[config.mk]
export PLATFORM = ihp-sg13g2
export DESIGN_NAME = bram_stream_ctrl_flat
export DESIGN_NICKNAME = d
export VERILOG_FILES = /design/src/rtl/bram_stream_ctrl_if.sv /design/src/rtl/bram_stream_ctrl.sv /design/src/flat_wrapper.sv
export SDC_FILE = /design/constraint.sdc
export NUM_CORES = 1
export LEC_CHECK = 0
export BUFFER_PORTS_ARGS = -buffer_cell sg13g2_buf_2
export CAP_MARGIN = 20
export CORE_ASPECT_RATIO = 1.2
export CORE_MARGIN = 24
export CORE_UTILIZATION = 40
export CTS_CLUSTER_SIZE = 7
export DETAILED_ROUTE_END_ITERATION = 8
export GPL_TIMING_DRIVEN = 0
export PLACE_DENSITY = 0.67
export RECOVER_POWER = 25
export SYNTH_ARGS = -nofsm -noshare
export SYNTH_HDL_FRONTEND = slang
export SYNTH_SLANG_ARGS = --single-unit
[constraint.sdc]
create_clock -name clk -period 2 [get_ports clk]
set_clock_uncertainty 0.05 [all_clocks]
set_input_delay 0.1 -clock clk [delete_from_list [all_inputs] [get_ports clk]]
set_output_delay 0.1 -clock clk [all_outputs]
set_load 0.05 [all_outputs]
[src/rtl/bram_stream_ctrl_if.sv]
// Byte-stream input plus the write/read/select bus that drives the BRAM/bypass mux stage.
interface bram_stream_ctrl_if #(
    parameter int ADDR_W = 11,
    parameter int DATA_W = 8
);
    logic              in_valid;
    logic [DATA_W-1:0] in_data;
    logic              in_ready;
    logic              we;
    logic [ADDR_W-1:0] addr;
    logic [DATA_W-1:0] din;
    logic              sel;
    logic [DATA_W-1:0] pass_ip;
    logic              out_valid;
    logic              out_last;
    logic              busy;
    logic [15:0]       frame_cnt;

    modport master (
        input  in_valid, in_data,
        output in_ready, we, addr, din, sel, pass_ip,
        output out_valid, out_last, busy, frame_cnt
    );

    modport slave (
        output in_valid, in_data,
        input  in_ready, we, addr, din, sel, pass_ip,
        input  out_valid, out_last, busy, frame_cnt
    );
endinterface

[src/rtl/bram_stream_ctrl.sv]
// Fills one frame into the BRAM, then drains it in address order with sel leading reads by one cycle.
// Optional BRAM_STREAM_PASS_MON_EN: mirror accepted fill bytes through the bypass path with out_valid.
module bram_stream_ctrl #(
    parameter int ADDR_W    = 11,
    parameter int DATA_W    = 8,
    parameter int FRAME_LEN = 2048
) (
    input  logic               clk,
    input  logic               rst,
    bram_stream_ctrl_if.master bus
);
    localparam int              CNT_W    = ADDR_W + 1;
    localparam logic [CNT_W-1:0] LAST_IDX = CNT_W'(FRAME_LEN - 1);

    typedef enum logic [1:0] {FILL, PRE, DRAIN} state_t;

    state_t            state_q, state_d;
    logic [CNT_W-1:0]  wr_cnt_q, wr_cnt_d;
    logic [CNT_W-1:0]  rd_cnt_q, rd_cnt_d;
    logic [15:0]       frame_cnt_q, frame_cnt_d;
    logic [DATA_W-1:0] pass_q, pass_d;
    logic              vld_p0_q, vld_p1_q;
    logic              last_p0_q, last_p1_q;
    logic              rd_issue, rd_final, pass_tag;

    always_comb begin
        state_d      = state_q;
        wr_cnt_d     = wr_cnt_q;
        rd_cnt_d     = rd_cnt_q;
        frame_cnt_d  = frame_cnt_q;
        pass_d       = pass_q;
        rd_issue     = 1'b0;
        rd_final     = 1'b0;
        pass_tag     = 1'b0;
        bus.in_ready = 1'b0;
        bus.we       = 1'b0;
        bus.addr     = '0;
        bus.din      = '0;
        bus.sel      = 1'b0;
        case (state_q)
            FILL: begin
                bus.in_ready = 1'b1;
                bus.we       = bus.in_valid;
                bus.din      = bus.in_data;
                bus.addr     = wr_cnt_q[ADDR_W-1:0];
                if (bus.in_valid) begin
`ifdef BRAM_STREAM_PASS_MON_EN
                    pass_d   = bus.in_data;
                    pass_tag = 1'b1;
`endif
                    if (wr_cnt_q == LAST_IDX) begin
                        wr_cnt_d = '0;
                        state_d  = PRE;
                    end else begin
                        wr_cnt_d = wr_cnt_q + CNT_W'(1);
                    end
                end
            end
            PRE: begin
                // sel goes high one cycle before the first read address
                bus.sel = 1'b1;
                state_d = DRAIN;
            end
            DRAIN: begin
                bus.addr = rd_cnt_q[ADDR_W-1:0];
                rd_issue = 1'b1;
                if (rd_cnt_q == LAST_IDX) begin
                    // drop sel early so the next fill beat's bypass byte follows the last drained byte
                    rd_final    = 1'b1;
                    rd_cnt_d    = '0;
                    frame_cnt_d = frame_cnt_q + 16'd1;
                    state_d     = FILL;
                end else begin
                    bus.sel  = 1'b1;
                    rd_cnt_d = rd_cnt_q + CNT_W'(1);
                end
            end
            default: state_d = FILL;
        endcase
    end

    always_ff @(posedge clk or posedge rst) begin
        if (rst) begin
            state_q     <= FILL;
            wr_cnt_q    <= '0;
            rd_cnt_q    <= '0;
            frame_cnt_q <= '0;
            pass_q      <= '0;
            vld_p0_q    <= 1'b0;
            vld_p1_q    <= 1'b0;
            last_p0_q   <= 1'b0;
            last_p1_q   <= 1'b0;
        end else begin
            state_q     <= state_d;
            wr_cnt_q    <= wr_cnt_d;
            rd_cnt_q    <= rd_cnt_d;
            frame_cnt_q <= frame_cnt_d;
            pass_q      <= pass_d;
            // stage p0 -> p1: tags track the mux's 2-cycle data latency
            vld_p0_q    <= rd_issue | pass_tag;
            vld_p1_q    <= vld_p0_q;
            last_p0_q   <= rd_final;
            last_p1_q   <= last_p0_q;
        end
    end

    assign bus.pass_ip   = pass_q;
    assign bus.out_valid = vld_p1_q;
    assign bus.out_last  = last_p1_q;
    assign bus.busy      = (state_q != FILL);
    assign bus.frame_cnt = frame_cnt_q;
endmodule

[src/flat_wrapper.sv]
// flat-port wrapper written by rule: the top's interface ports become plain ports
module bram_stream_ctrl_flat 
#(
    parameter int ADDR_W    = 11,
    parameter int DATA_W    = 8,
    parameter int FRAME_LEN = 2048
)
  (clk, rst, bus_in_valid, bus_in_data, bus_in_ready, bus_we, bus_addr, bus_din, bus_sel, bus_pass_ip, bus_out_valid, bus_out_last, bus_busy, bus_frame_cnt);
  bram_stream_ctrl_if #(.ADDR_W(ADDR_W), .DATA_W(DATA_W)) bus_i ();
  input  logic clk;
  input  logic rst;
  input wire logic [$bits(bus_i.in_valid)-1:0] bus_in_valid;
  input wire logic [$bits(bus_i.in_data)-1:0] bus_in_data;
  output wire logic [$bits(bus_i.in_ready)-1:0] bus_in_ready;
  output wire logic [$bits(bus_i.we)-1:0] bus_we;
  output wire logic [$bits(bus_i.addr)-1:0] bus_addr;
  output wire logic [$bits(bus_i.din)-1:0] bus_din;
  output wire logic [$bits(bus_i.sel)-1:0] bus_sel;
  output wire logic [$bits(bus_i.pass_ip)-1:0] bus_pass_ip;
  output wire logic [$bits(bus_i.out_valid)-1:0] bus_out_valid;
  output wire logic [$bits(bus_i.out_last)-1:0] bus_out_last;
  output wire logic [$bits(bus_i.busy)-1:0] bus_busy;
  output wire logic [$bits(bus_i.frame_cnt)-1:0] bus_frame_cnt;
  assign bus_i.in_valid = bus_in_valid;
  assign bus_i.in_data = bus_in_data;
  assign bus_in_ready = bus_i.in_ready;
  assign bus_we = bus_i.we;
  assign bus_addr = bus_i.addr;
  assign bus_din = bus_i.din;
  assign bus_sel = bus_i.sel;
  assign bus_pass_ip = bus_i.pass_ip;
  assign bus_out_valid = bus_i.out_valid;
  assign bus_out_last = bus_i.out_last;
  assign bus_busy = bus_i.busy;
  assign bus_frame_cnt = bus_i.frame_cnt;
  bram_stream_ctrl #(.ADDR_W(ADDR_W), .DATA_W(DATA_W), .FRAME_LEN(FRAME_LEN)) u_core (.clk(clk), .rst(rst), .bus(bus_i));
endmodule
==> results.toml, run 1 <==
[finish]
n_antenna_cell = 0
final_layout_size_suffix_gt1_frac = 0.226
final_net_count = 299
fillCellCount = 536
area_delta_synth_final_pct = 19.3

[routing]
totalWireLength_um = 6820
via_per_inst = 5.17
metal4WireLength_um = 34
detail_route.wirelength.metal2_um = 3540
first_pass_iteration_count_of_the_detailed_router = 4
antenna_violating_nets_post_route = 0
drt-initial-drc-count = 76
routed_wire_length_per_instance_um = 23.7
route.metal3.wl_um = 3240
drc = 0
via_count = 1490

[cts]
number_of_clock_sinks = 46
tritoncts.num_buffers = 9
insertion_delay_ns = 0.23
tritoncts = "built"
cts_max_level = 3
holdBufCountCts = 0
ctsLongestPathBuffers = 2
clk_pin_slew_ns = 0.04
cts.root.buffer_cell = "sg13g2_buf_4"
cts_resized = 0
cts_setup_buffers = 0

[grt]
grt_pass1_vias = 1597
grt_util_all_layers = 0.0448
antenna_violations_before_repair = 0
global_route_wire_length_before_repair_um = 10400
grt_remaining_overflow = 0
pin_count_of_the_biggest_net_entering_global_routing = 9

[die]
die_width_um = 138
ioPinCount = 60
floorplan.die.height_um = 156
die_area_sq_um = 21500
rows = 27
core_region_area_sq_um = 9160
tap_cells = 0
start_util = 0.423

[setup_path]
critPathLaunchType = "flop"
critical_path_buf_inv_count = 1
cp_slowest_cell = "sg13g2_dfrbpq_1"
critical_path.max_fanout = 5
r2r-end = "u_core.bus.frame_cnt[9]"
regToRegStartpoint = "u_core.rd_cnt_q[3]"
reg2regPathDepth = 6
timing.critical_path.arrival_ns = 1.22
cpLargestDelayFamily = "simple AND/OR/NAND/NOR gates"
critPathMaxStageDelay_ns = 0.23
reg2reg_setup_slack_ns = 0.65
timing.critical_path.depth = 5
required_ns = 1.85
worstSetupPathType = "reg2out"
crit_path_cell_trace = "nand3_1 > or3_1 > nor3_1 > o21ai_1 > buf_2"
setup_crit_end = "bus_sel"
worstSetupStartpoint = "u_core.rd_cnt_q[6]"
worstSetupEndpointType = "output port"

[synth]
post_syn_instances = 206
synthesis.area_per_instance_sq_um = 18.8
ys_types = 25
post-synth-top-area-fraction = 0.581
synth_area_leaders = "sg13g2_dfrbpq_1, sg13g2_xnor2_1, sg13g2_nand2_1"
synth.cell_area_sq_um = 3880
synthesized_flop_and_latch_total = 46
ys_top_cells_by_count = "sg13g2_dfrbpq_1, sg13g2_xnor2_1, sg13g2_nand2_1, sg13g2_nand2b_1"
main_combinational_cell_family_by_area_after_synthesis = "simple AND/OR/NAND/NOR gates"
synth_xor_xnor_area_share = 0.142
synth_ff_type = "sg13g2_dfrbpq_1"
simple_gate_share_of_the_synthesized_area = 0.211
portion_of_netlist_area_occupied_by_mux_cells = 0
synth_most_common_cell = "sg13g2_dfrbpq_1"
synth_top_cell_by_area = "sg13g2_dfrbpq_1"
synth_compound_area_frac = 0.0304
yosysSeqAreaShare = 0.581
synthesis_warning_total = 1

[pwr]
pwr_density_nw_per_um2 = 446
power.ir.vdd_worst_mv = 3.95
power.leakage_nw = 302
final_power_mw = 2.07

[flow_run]
max-cap-violations = 0

[timing]
timing.final.crit_period_ns = 1.37
grt_setup_unrepaired = "no"
relative_slew_slack = 0.903
timing_max_transition_violations_final = 0
worst-slew-pin-transition_ns = 0.244
fmaxAchievable_ghz = 0.730
fin_crit_sh = 0.685
finalSetupTns_ns = 0
finalSetupViolations = 0
number_of_max_fanout_violations_in_the_final_report = 0
final-hold-violation-count = 0
hold-worst-slack_ns = 0.0334

[place]
dp_hpwl_um = 5580
place_congestion = 0.589
count_of_input_and_output_buffers = 51

[worst_hold_path]
timing.hold.worst.class = "in2reg"
hold_path.startpoint = "bus_in_valid"

[outcome]
status = "finished, final reports clean"
## worst min-delay path by stage
stage | to | slack, ns | cells after the start
2_1_floorplan | u_core.bus.out_last | 0.13 | 0
3_3_place_gp | u_core.bus.out_valid | 0.13 | 0
3_5_place_dp | u_core.bus.out_valid | 0.14 | 0
4_1_cts | u_core.wr_cnt_q[0] | 0.03 | 3
5_1_grt | u_core.wr_cnt_q[8] | 0.05 | 4
6_report | u_core.wr_cnt_q[0] | 0.03 | 3
## flip-flops by register name, indices dropped and copies added, names as in the netlist
signal,cells
u_core.vld_p0_q,1
u_core.last_p0_q,1
u_core.bus.out_valid,1
u_core.state_q,2
u_core.bus.frame_cnt,16
u_core.wr_cnt_q,12
u_core.bus.out_last,1
u_core.rd_cnt_q,12
## per-layer routing
layer   vias to the layer above  GRT usage  share of wire
Metal1                      861          -              -
Metal2                      615      0.112           0.52
Metal3                       14     0.0722           0.48
Metal4                        0          0         0.0050
Metal5                        -          0              0
## where the power goes
part	internal, mW	switching [mW]
Clock	0.168	0.192
Sequential	1.33	0.0541
Combinational	0.105	0.214
Total	1.61	0.459
## final cells by class
class / instances / area [sq um] / area share
clock buffer: 9 / 131 / 0.0282
clock inverter: 2 / 10.9 / 0.00235
sequential: 46 / 2250 / 0.487
multi-input combinational: 141 / 1490 / 0.322
tie: 8 / 58.1 / 0.0125
inverter: 6 / 34.5 / 0.00745
timing repair buffer: 64 / 557 / 0.120
buffer: 12 / 94.3 / 0.0204
## tightest hold or removal path: cells and delay by family
| kind | cells | cell delay, ns |
|---|---|---|
| xor gates and xnor gates | 1 | 0.06 |
| buffers and inverters | 1 | 0.06 |
| and+or+nand+nor | 1 | 0.06 |
## placed cells by master (no fill, tap or decap), drive strengths merged
| master | n |
|---|---|
| buf | 85 |
| dfrbpq | 46 |
| xnor2 | 30 |
| nand2 | 26 |
| nand2b | 14 |
| nand3 | 12 |
| and2 | 12 |
| a21oi | 11 |
| nand4 | 9 |
| xor2 | 8 |
| tielo | 8 |
| inv | 8 |
| nor2 | 5 |
| nor3 | 4 |
| or3 | 2 |
| and3 | 2 |
| o21ai | 2 |
| or2 | 1 |
| nor4 | 1 |
| and4 | 1 |
| nor2b | 1 |
## per-stage QoR
| step | cell area, sq um | util | cells | worst slack [ns] |
|---|---|---|---|---|
| after floorplan | 3930 | - | 213 | 0.541 |
| after global placement | 4390 | 0.479 | 264 | 0.507 |
| after detailed placement | 4490 | 0.490 | 277 | 0.634 |
| after CTS | 4630 | 0.505 | 288 | 0.599 |
| after global routing | 4630 | 0.505 | 288 | 0.502 |
| final | 4630 | 0.505 | 288 | 0.630 |
## kinds of logic (layout without fill, tap and decap cells)
kind of cell	Yosys count	after routing
buf+inv	18	93
xor+xnor	38	38
other cells	1	8
simple gates	90	90
compound gates	13	13
flops	46	46
Power figures use the tool's default switching activity.
==> inputs of run 2 (changes only) <==
- ABC_AREA: unset -> 1
- clock period: 2 -> 1.3 ns (I/O delays scaled with it)
==> run 2 against run 1 <==
Against the previous run: the run now ends with setup timing unresolved; wire length rose by 13%; clock power grew 71%; die area is 0.19% higher; sequential share of layout area decreased by 5.3 points; worst hold slack better by 0.029 ns; non-clock buffer count grew 25; largest cell class unchanged; largest power group unchanged.
==> results.toml, run 2 <==
[setup_path]
cp_common_cell = "sg13g2_nand2_1"
timing.critical_path.depth = 9
regToRegStartpoint = "u_core.rd_cnt_q[3]"
crit_path_cell_trace = "nand2_1 > nor3_2 > nand4_1 > buf_2 > nor3_2 > buf_1 > nand4_1 > nand2_1 > nand2_1"
reg2regPathDepth = 9
critPathMaxStageDelay_ns = 0.23
critical_path.max_fanout = 4
cp_slowest_cell = "sg13g2_dfrbpq_1"
worstSetupPathType = "reg2reg"
cpLargestDelayFamily = "simple AND/OR/NAND/NOR gates"
setup_crit_end = "u_core.bus.frame_cnt[15]"
critical_path_buf_inv_count = 2
required_ns = 1.36
r2r-end = "u_core.bus.frame_cnt[15]"
worstSetupEndpointType = "flop"
reg2reg_setup_slack_ns = -0.02
critPathLaunchType = "flop"
timing.critical_path.arrival_ns = 1.38
worstSetupStartpoint = "u_core.rd_cnt_q[3]"

[synth]
yosysSeqAreaShare = 0.580
post-synth-top-area-fraction = 0.580
synthesis_warning_total = 1
synthesis.area_per_instance_sq_um = 17.4
synth_most_common_cell = "sg13g2_dfrbpq_1"
synth_ff_type = "sg13g2_dfrbpq_1"
synth_top_cell_by_area = "sg13g2_dfrbpq_1"
synthesized_flop_and_latch_total = 46
synth.cell_area_sq_um = 3890
ys_top_cells_by_count = "sg13g2_dfrbpq_1, sg13g2_nand2_1, sg13g2_inv_1, sg13g2_xnor2_1, sg13g2_nor2b_1"
post_syn_instances = 223
ys_types = 21
synth_area_leaders = "sg13g2_dfrbpq_1, sg13g2_xnor2_1, sg13g2_nand2_1"

[finish]
layout.cells.most_common_list = "sg13g2_buf_1, sg13g2_buf_2, sg13g2_dfrbpq_1"
area_delta_synth_final_pct = 34.9
layout.core_utilization = 0.572
final_net_count = 342
final_layout_size_suffix_gt1_frac = 0.348
largest_register_ffs = 16
mostFrequentLayoutCell = "sg13g2_buf_1"
n_antenna_cell = 0
fin_area_sq_um = 5240

[die]
start_util = 0.424
die_area_sq_um = 21500
floorplan.die.height_um = 156
tap_cells = 0
ioPinCount = 60
die_width_um = 138
core_region_area_sq_um = 9160
rows = 27

[timing]
timing.final.crit_period_ns = 1.32
fin_crit_sh = 1.01
fmaxAchievable_ghz = 0.759
worst-slew-pin-transition_ns = 0.232
finalSetupViolations = 2
final-hold-violation-count = 0
grt_setup_unrepaired = "yes"
post-route-worst-setup-slack_ns = -0.0172
number_of_max_fanout_violations_in_the_final_report = 0
relative_slew_slack = 0.908
timing_max_transition_violations_final = 0

[grt]
pin_count_of_the_biggest_net_entering_global_routing = 9
grt_remaining_overflow = 0
grt_pass1_vias = 1787
grt_util_all_layers = 0.0502
global_route_wire_length_before_repair_um = 11800
antenna_violations_before_repair = 0

[cts]
number_of_clock_sinks = 46
cts.root.buffer_cell = "sg13g2_buf_4"
insertion_delay_ns = 0.23
tritoncts.num_buffers = 9
ctsLongestPathBuffers = 2
holdBufCountCts = 0
cts_max_level = 3
tritoncts = "built"
clk_pin_slew_ns = 0.04

[place]
place_area_sq_um = 4520
count_of_input_and_output_buffers = 51
place_congestion = 0.574
dp_hpwl_um = 5680

[routing]
antenna_violating_nets_post_route = 0
drt-initial-drc-count = 68
first_pass_iteration_count_of_the_detailed_router = 4
routed_wire_length_per_instance_um = 22.9
totalWireLength_um = 7700
via_per_inst = 4.97
drc = 0
via_count = 1671

[pwr]
p_clk_frac = 0.182
power.leakage_nw = 280
p_int_mw = 2.60
power.share.sequential = 0.628
pwr_density_nw_per_um2 = 644
switching_share = 0.229
power.ir.vdd_worst_mv = 5.23
combPwrFrac = 0.190
net-switching-power_mw = 0.773

[worst_hold_path]
timing.hold.worst.class = "in2reg"

[flow_run]
max-cap-violations = 0

[outcome]
status = "complete, but fails checks"
failing_checks = "setup timing"
-- run 2: cell types whose count changed in the layout (fill, tap and decap cells not counted), moves of 9 or more --
| cell | change |
|---|---|
| sg13g2_dfrbpq_2 | +11 |
| sg13g2_and2_1 | -11 |
| sg13g2_nor2b_2 | +10 |
| sg13g2_nand2_2 | +10 |
| sg13g2_buf_2 | -9 |
| sg13g2_buf_8 | +13 |
| sg13g2_dfrbpq_1 | -11 |
| sg13g2_o21ai_1 | +11 |
| sg13g2_inv_1 | +19 |
| sg13g2_nand2b_1 | -10 |
| sg13g2_buf_1 | +20 |
-- run 2: cells by family (layout without fill, tap and decap cells) --
family | Yosys count | in the layout | share of synthesized area
other cells | 1 | 8 | 0.00187
flops | 46 | 46 | 0.580
xor+xnor | 31 | 31 | 0.116
buf+inv | 36 | 142 | 0.0555
compound gates | 17 | 17 | 0.0397
simple gates | 92 | 92 | 0.208
-- run 2: worst min path at each step --
stage          slack (ns)        startpoint              endpoint  cells after the start
3_5_place_dp         0.13  u_core.last_p0_q   u_core.bus.out_last                      0
6_report             0.06      bus_in_valid    u_core.wr_cnt_q[1]                      4
2_1_floorplan        0.13  u_core.last_p0_q   u_core.bus.out_last                      0
5_1_grt              0.07      bus_in_valid    u_core.wr_cnt_q[1]                      4
4_1_cts              0.06      bus_in_valid    u_core.wr_cnt_q[1]                      4
3_3_place_gp         0.14   u_core.vld_p0_q  u_core.bus.out_valid                      0
-- run 2: area by class of cell --
type | instances | area (sq um)
buffer | 11 | 90.7
clock buffer | 14 | 167
clock inverter | 2 | 10.9
fill | 489 | 3920
inverter | 25 | 138
multi-input combinational | 140 | 1520
sequential | 46 | 2270
tie | 8 | 58.1
timing repair buffer | 90 | 982
-- run 2: tightest hold or removal path, stage by stage --
cell and delay [ns]:
sg13g2_buf_2 0.06, sg13g2_inv_1 0.05, sg13g2_nor3_1 0.07, sg13g2_xnor2_1 0.06
-- run 2: power groups by stage --
stage | sequential [mW] | combinational [mW] | clock, mW
floorplan | 2.13 | 0.429 | 0
global placement | 2.15 | 0.574 | 0
detailed placement | 2.15 | 0.582 | 0
CTS | 2.12 | 0.645 | 0.636
global route | 2.13 | 0.691 | 0.694
finish | 2.12 | 0.643 | 0.614
-- run 2: through the flow --
| stage | hold WS (ns) | worst slack [ns] | std cells | power, mW | TNS [ns] |
|---|---|---|---|---|---|
| after global routing | 0.0659 | -0.130 | 336 | 3.51 | -0.980 |
| final | 0.0624 | -0.0172 | 336 | 3.38 | -0.0237 |
| after detailed placement | 0.134 | -0.183 | 293 | 2.73 | -0.938 |
| after floorplan | 0.134 | -0.102 | 230 | 2.56 | -0.357 |
| after CTS | 0.0621 | -0.0375 | 321 | 3.40 | -0.0971 |
| after global placement | 0.135 | -0.191 | 281 | 2.72 | -9.12 |
-- run 2: layer usage --
layer   global-route usage  wire length [um]  vias up  part of all wire
Metal4                   0                96        0             0.012
Metal3              0.0788              3490       16              0.45
Metal5                   0                 0        -                 0
Metal2               0.128              4110      710              0.53
Metal1                   -                 -      945                 -
-- run 2: repair_timing --
| item | in CTS | in global routing |
|---|---|---|
| setup endpoints to repair | 27 | 32 |
| resized for setup | 42 | 22 |
| setup buffers | 12 | 16 |
| pin swaps | 8 | 17 |
| endpoints found under the hold margin | 0 | 0 |
==> inputs of run 3 (changes only) <==
- SETUP_SLACK_MARGIN: unset -> 0.1
==> run 3 against run 2 <==
Against the previous run: the run now ends clean; via count grew 5.4%; fmax grew 3.2%; sequential power about the same; flip-flop and latch count is the same; count of clock-buffer cells in the layout unchanged; power is 1.7% higher; die area did not move; clock power increased by 3%; largest cell class unchanged.
==> results.toml, run 3 (same netlist as run 2, synthesis figures left out) <==
[cts]
cts.root.buffer_cell = "sg13g2_buf_4"
insertion_delay_ns = 0.23
clk_pin_slew_ns = 0.05
ctsLongestPathBuffers = 2
number_of_clock_sinks = 46
tritoncts.num_buffers = 9
tritoncts = "built"
holdBufCountCts = 0
cts_max_level = 3

[finish]
multi_input_comb_area_sq_um = 1570
layout.cells.most_common_list = "sg13g2_buf_1, sg13g2_buf_2, sg13g2_dfrbpq_1"
final_layout_size_suffix_gt1_frac = 0.406
final_net_count = 353
fillCellCount = 466
instances_no_fill = 347
area_delta_synth_final_pct = 45.2
largest_register_ffs = 16
n_antenna_cell = 0
seq_area_sq_um = 2280
fin_area_sq_um = 5650
mostFrequentLayoutCell = "sg13g2_buf_1"

[timing]
final-hold-violation-count = 0
grt_setup_unrepaired = "yes"
fin_crit_sh = 0.982
timing_max_transition_violations_final = 0
finalSetupViolations = 0
timing.final.crit_period_ns = 1.28
fmaxAchievable_ghz = 0.783
worst-slew-pin-transition_ns = 0.232
number_of_max_fanout_violations_in_the_final_report = 0
relative_slew_slack = 0.907

[die]
tap_cells = 0
die_area_sq_um = 21500
core_region_area_sq_um = 9160
die_width_um = 138
floorplan.die.height_um = 156
rows = 27
ioPinCount = 60
start_util = 0.424

[setup_path]
regToRegStartpoint = "u_core.rd_cnt_q[1]"
required_ns = 1.36
worstSetupPathType = "reg2reg"
critPathMaxStageDelay_ns = 0.19
crit_path_cell_trace = "nand3_1 > nor3_2 > buf_2 > nand2_2 > nor2_2 > nand2_2 > nor2b_2 > buf_1 > xor2_1"
critical_path_buf_inv_count = 2
r2r-end = "u_core.bus.frame_cnt[2]"
critical_path.max_fanout = 4
reg2regPathDepth = 9
cp_common_cell = "sg13g2_nand2_2"
timing.critical_path.arrival_ns = 1.34
reg2reg_setup_slack_ns = 0.02
cp_slowest_cell = "sg13g2_dfrbpq_2"
critPathLaunchType = "flop"
cpLargestDelayFamily = "simple AND/OR/NAND/NOR gates"
worstSetupEndpointType = "flop"

[routing]
drt-initial-drc-count = 93
via_count = 1762
routed_wire_length_per_instance_um = 23.8
drc = 0
via_per_inst = 5.08
antenna_violating_nets_post_route = 0
totalWireLength_um = 8260
first_pass_iteration_count_of_the_detailed_router = 4

[grt]
grt_util_all_layers = 0.0517
global_route_wire_length_before_repair_um = 12200
antenna_violations_before_repair = 0
grt_pass1_vias = 1784
pin_count_of_the_biggest_net_entering_global_routing = 9
grt_remaining_overflow = 0

[worst_hold_path]
hold_path_end = "u_core.wr_cnt_q[1]"
cells_on_worst_hold_path = 4
hold_path.startpoint = "bus_in_valid"
timing.hold.worst.class = "in2reg"

[flow_run]
max-cap-violations = 0

[place]
place_congestion = 0.548
place_area_sq_um = 4560
count_of_input_and_output_buffers = 51
dp_cells = 293
dp_hpwl_um = 5780

[outcome]
status = "finished, final reports clean"

[pwr]
pwr_density_nw_per_um2 = 608
power.ir.vdd_worst_mv = 7.50
power.leakage_nw = 264
## run 3: changes by cell type in the layout (fill, tap and decap cells not counted)
cell / change
sg13g2_dfrbpq_1: -3
sg13g2_buf_2: -7
sg13g2_buf_16: +5
sg13g2_dfrbpq_2: +3
sg13g2_buf_1: +4
sg13g2_nand2_1: -13
sg13g2_inv_2: +2
sg13g2_buf_4: +6
sg13g2_nor2_1: +1
sg13g2_nor2_2: -1
sg13g2_inv_1: -2
sg13g2_buf_8: +3
sg13g2_nand2_2: +13
## run 3: final cells by class
cell class                 count  share of cell area
timing repair buffer         101               0.221
sequential                    46               0.404
inverter                      25              0.0251
tie                            8              0.0103
buffer                        11              0.0305
clock inverter                 2             0.00193
multi-input combinational    140               0.278
clock buffer                  14              0.0296
## run 3: repair_timing
action | in CTS | in global routing
setup buffers | 19 | 19
pin swaps | 13 | 19
endpoints found under the setup margin | 39 | 43
resized for setup | 53 | 42
## run 3: worst max path at each step
stage	depth (start not counted)	start	to	slack (ns)
6_report	9	u_core.rd_cnt_q[1]	u_core.bus.frame_cnt[2]	0.02
5_1_grt	9	u_core.rd_cnt_q[1]	u_core.bus.frame_cnt[2]	-0.06
3_5_place_dp	6	u_core.rd_cnt_q[1]	u_core.bus.frame_cnt[14]	-0.18
4_1_cts	7	u_core.rd_cnt_q[2]	u_core.bus.frame_cnt[14]	0.008
3_3_place_gp	2	rst	u_core.wr_cnt_q[11]	-0.20
2_1_floorplan	5	u_core.state_q[1]	bus_addr[8]	-0.11
## run 3: metrics by stage
step	util	setup WS (ns)	TNS, ns	hold slack (ns)	total power [mW]
after global routing	0.616	-0.0569	-0.301	0.0649	3.56
after floorplan	-	-0.106	-0.393	0.134	2.57
final	0.616	0.0232	0	0.0554	3.44
after CTS	0.570	0.00812	0	0.0656	3.42
after global placement	0.488	-0.197	-9.39	0.136	2.72
after detailed placement	0.498	-0.182	-0.739	0.134	2.73
## run 3: worst register-to-register path: cells and delay by family (launching register included)
kind,cells,stage delay [ns]
xor gates and xnor gates,1,0.09
buffers and inverters,2,0.20
DFF,1,0.19
and+or+nand+nor,6,0.61
## run 3: where the power goes
group          total, mW  internal, mW  switching, mW
Sequential          2.13          2.07         0.0536
Clock              0.631         0.302          0.328
Combinational      0.677         0.256          0.421
Total               3.44          2.63          0.803
## run 3: layer usage
metal / track usage / wire length [um] / part of all wire / vias up
Metal2: 0.133 / 4580 / 0.55 / 774
Metal5: 0 / 0 / 0 / -
Metal4: 0 / 149 / 0.018 / 0
Metal1: - / - / - / 967
Metal3: 0.0807 / 3530 / 0.43 / 21
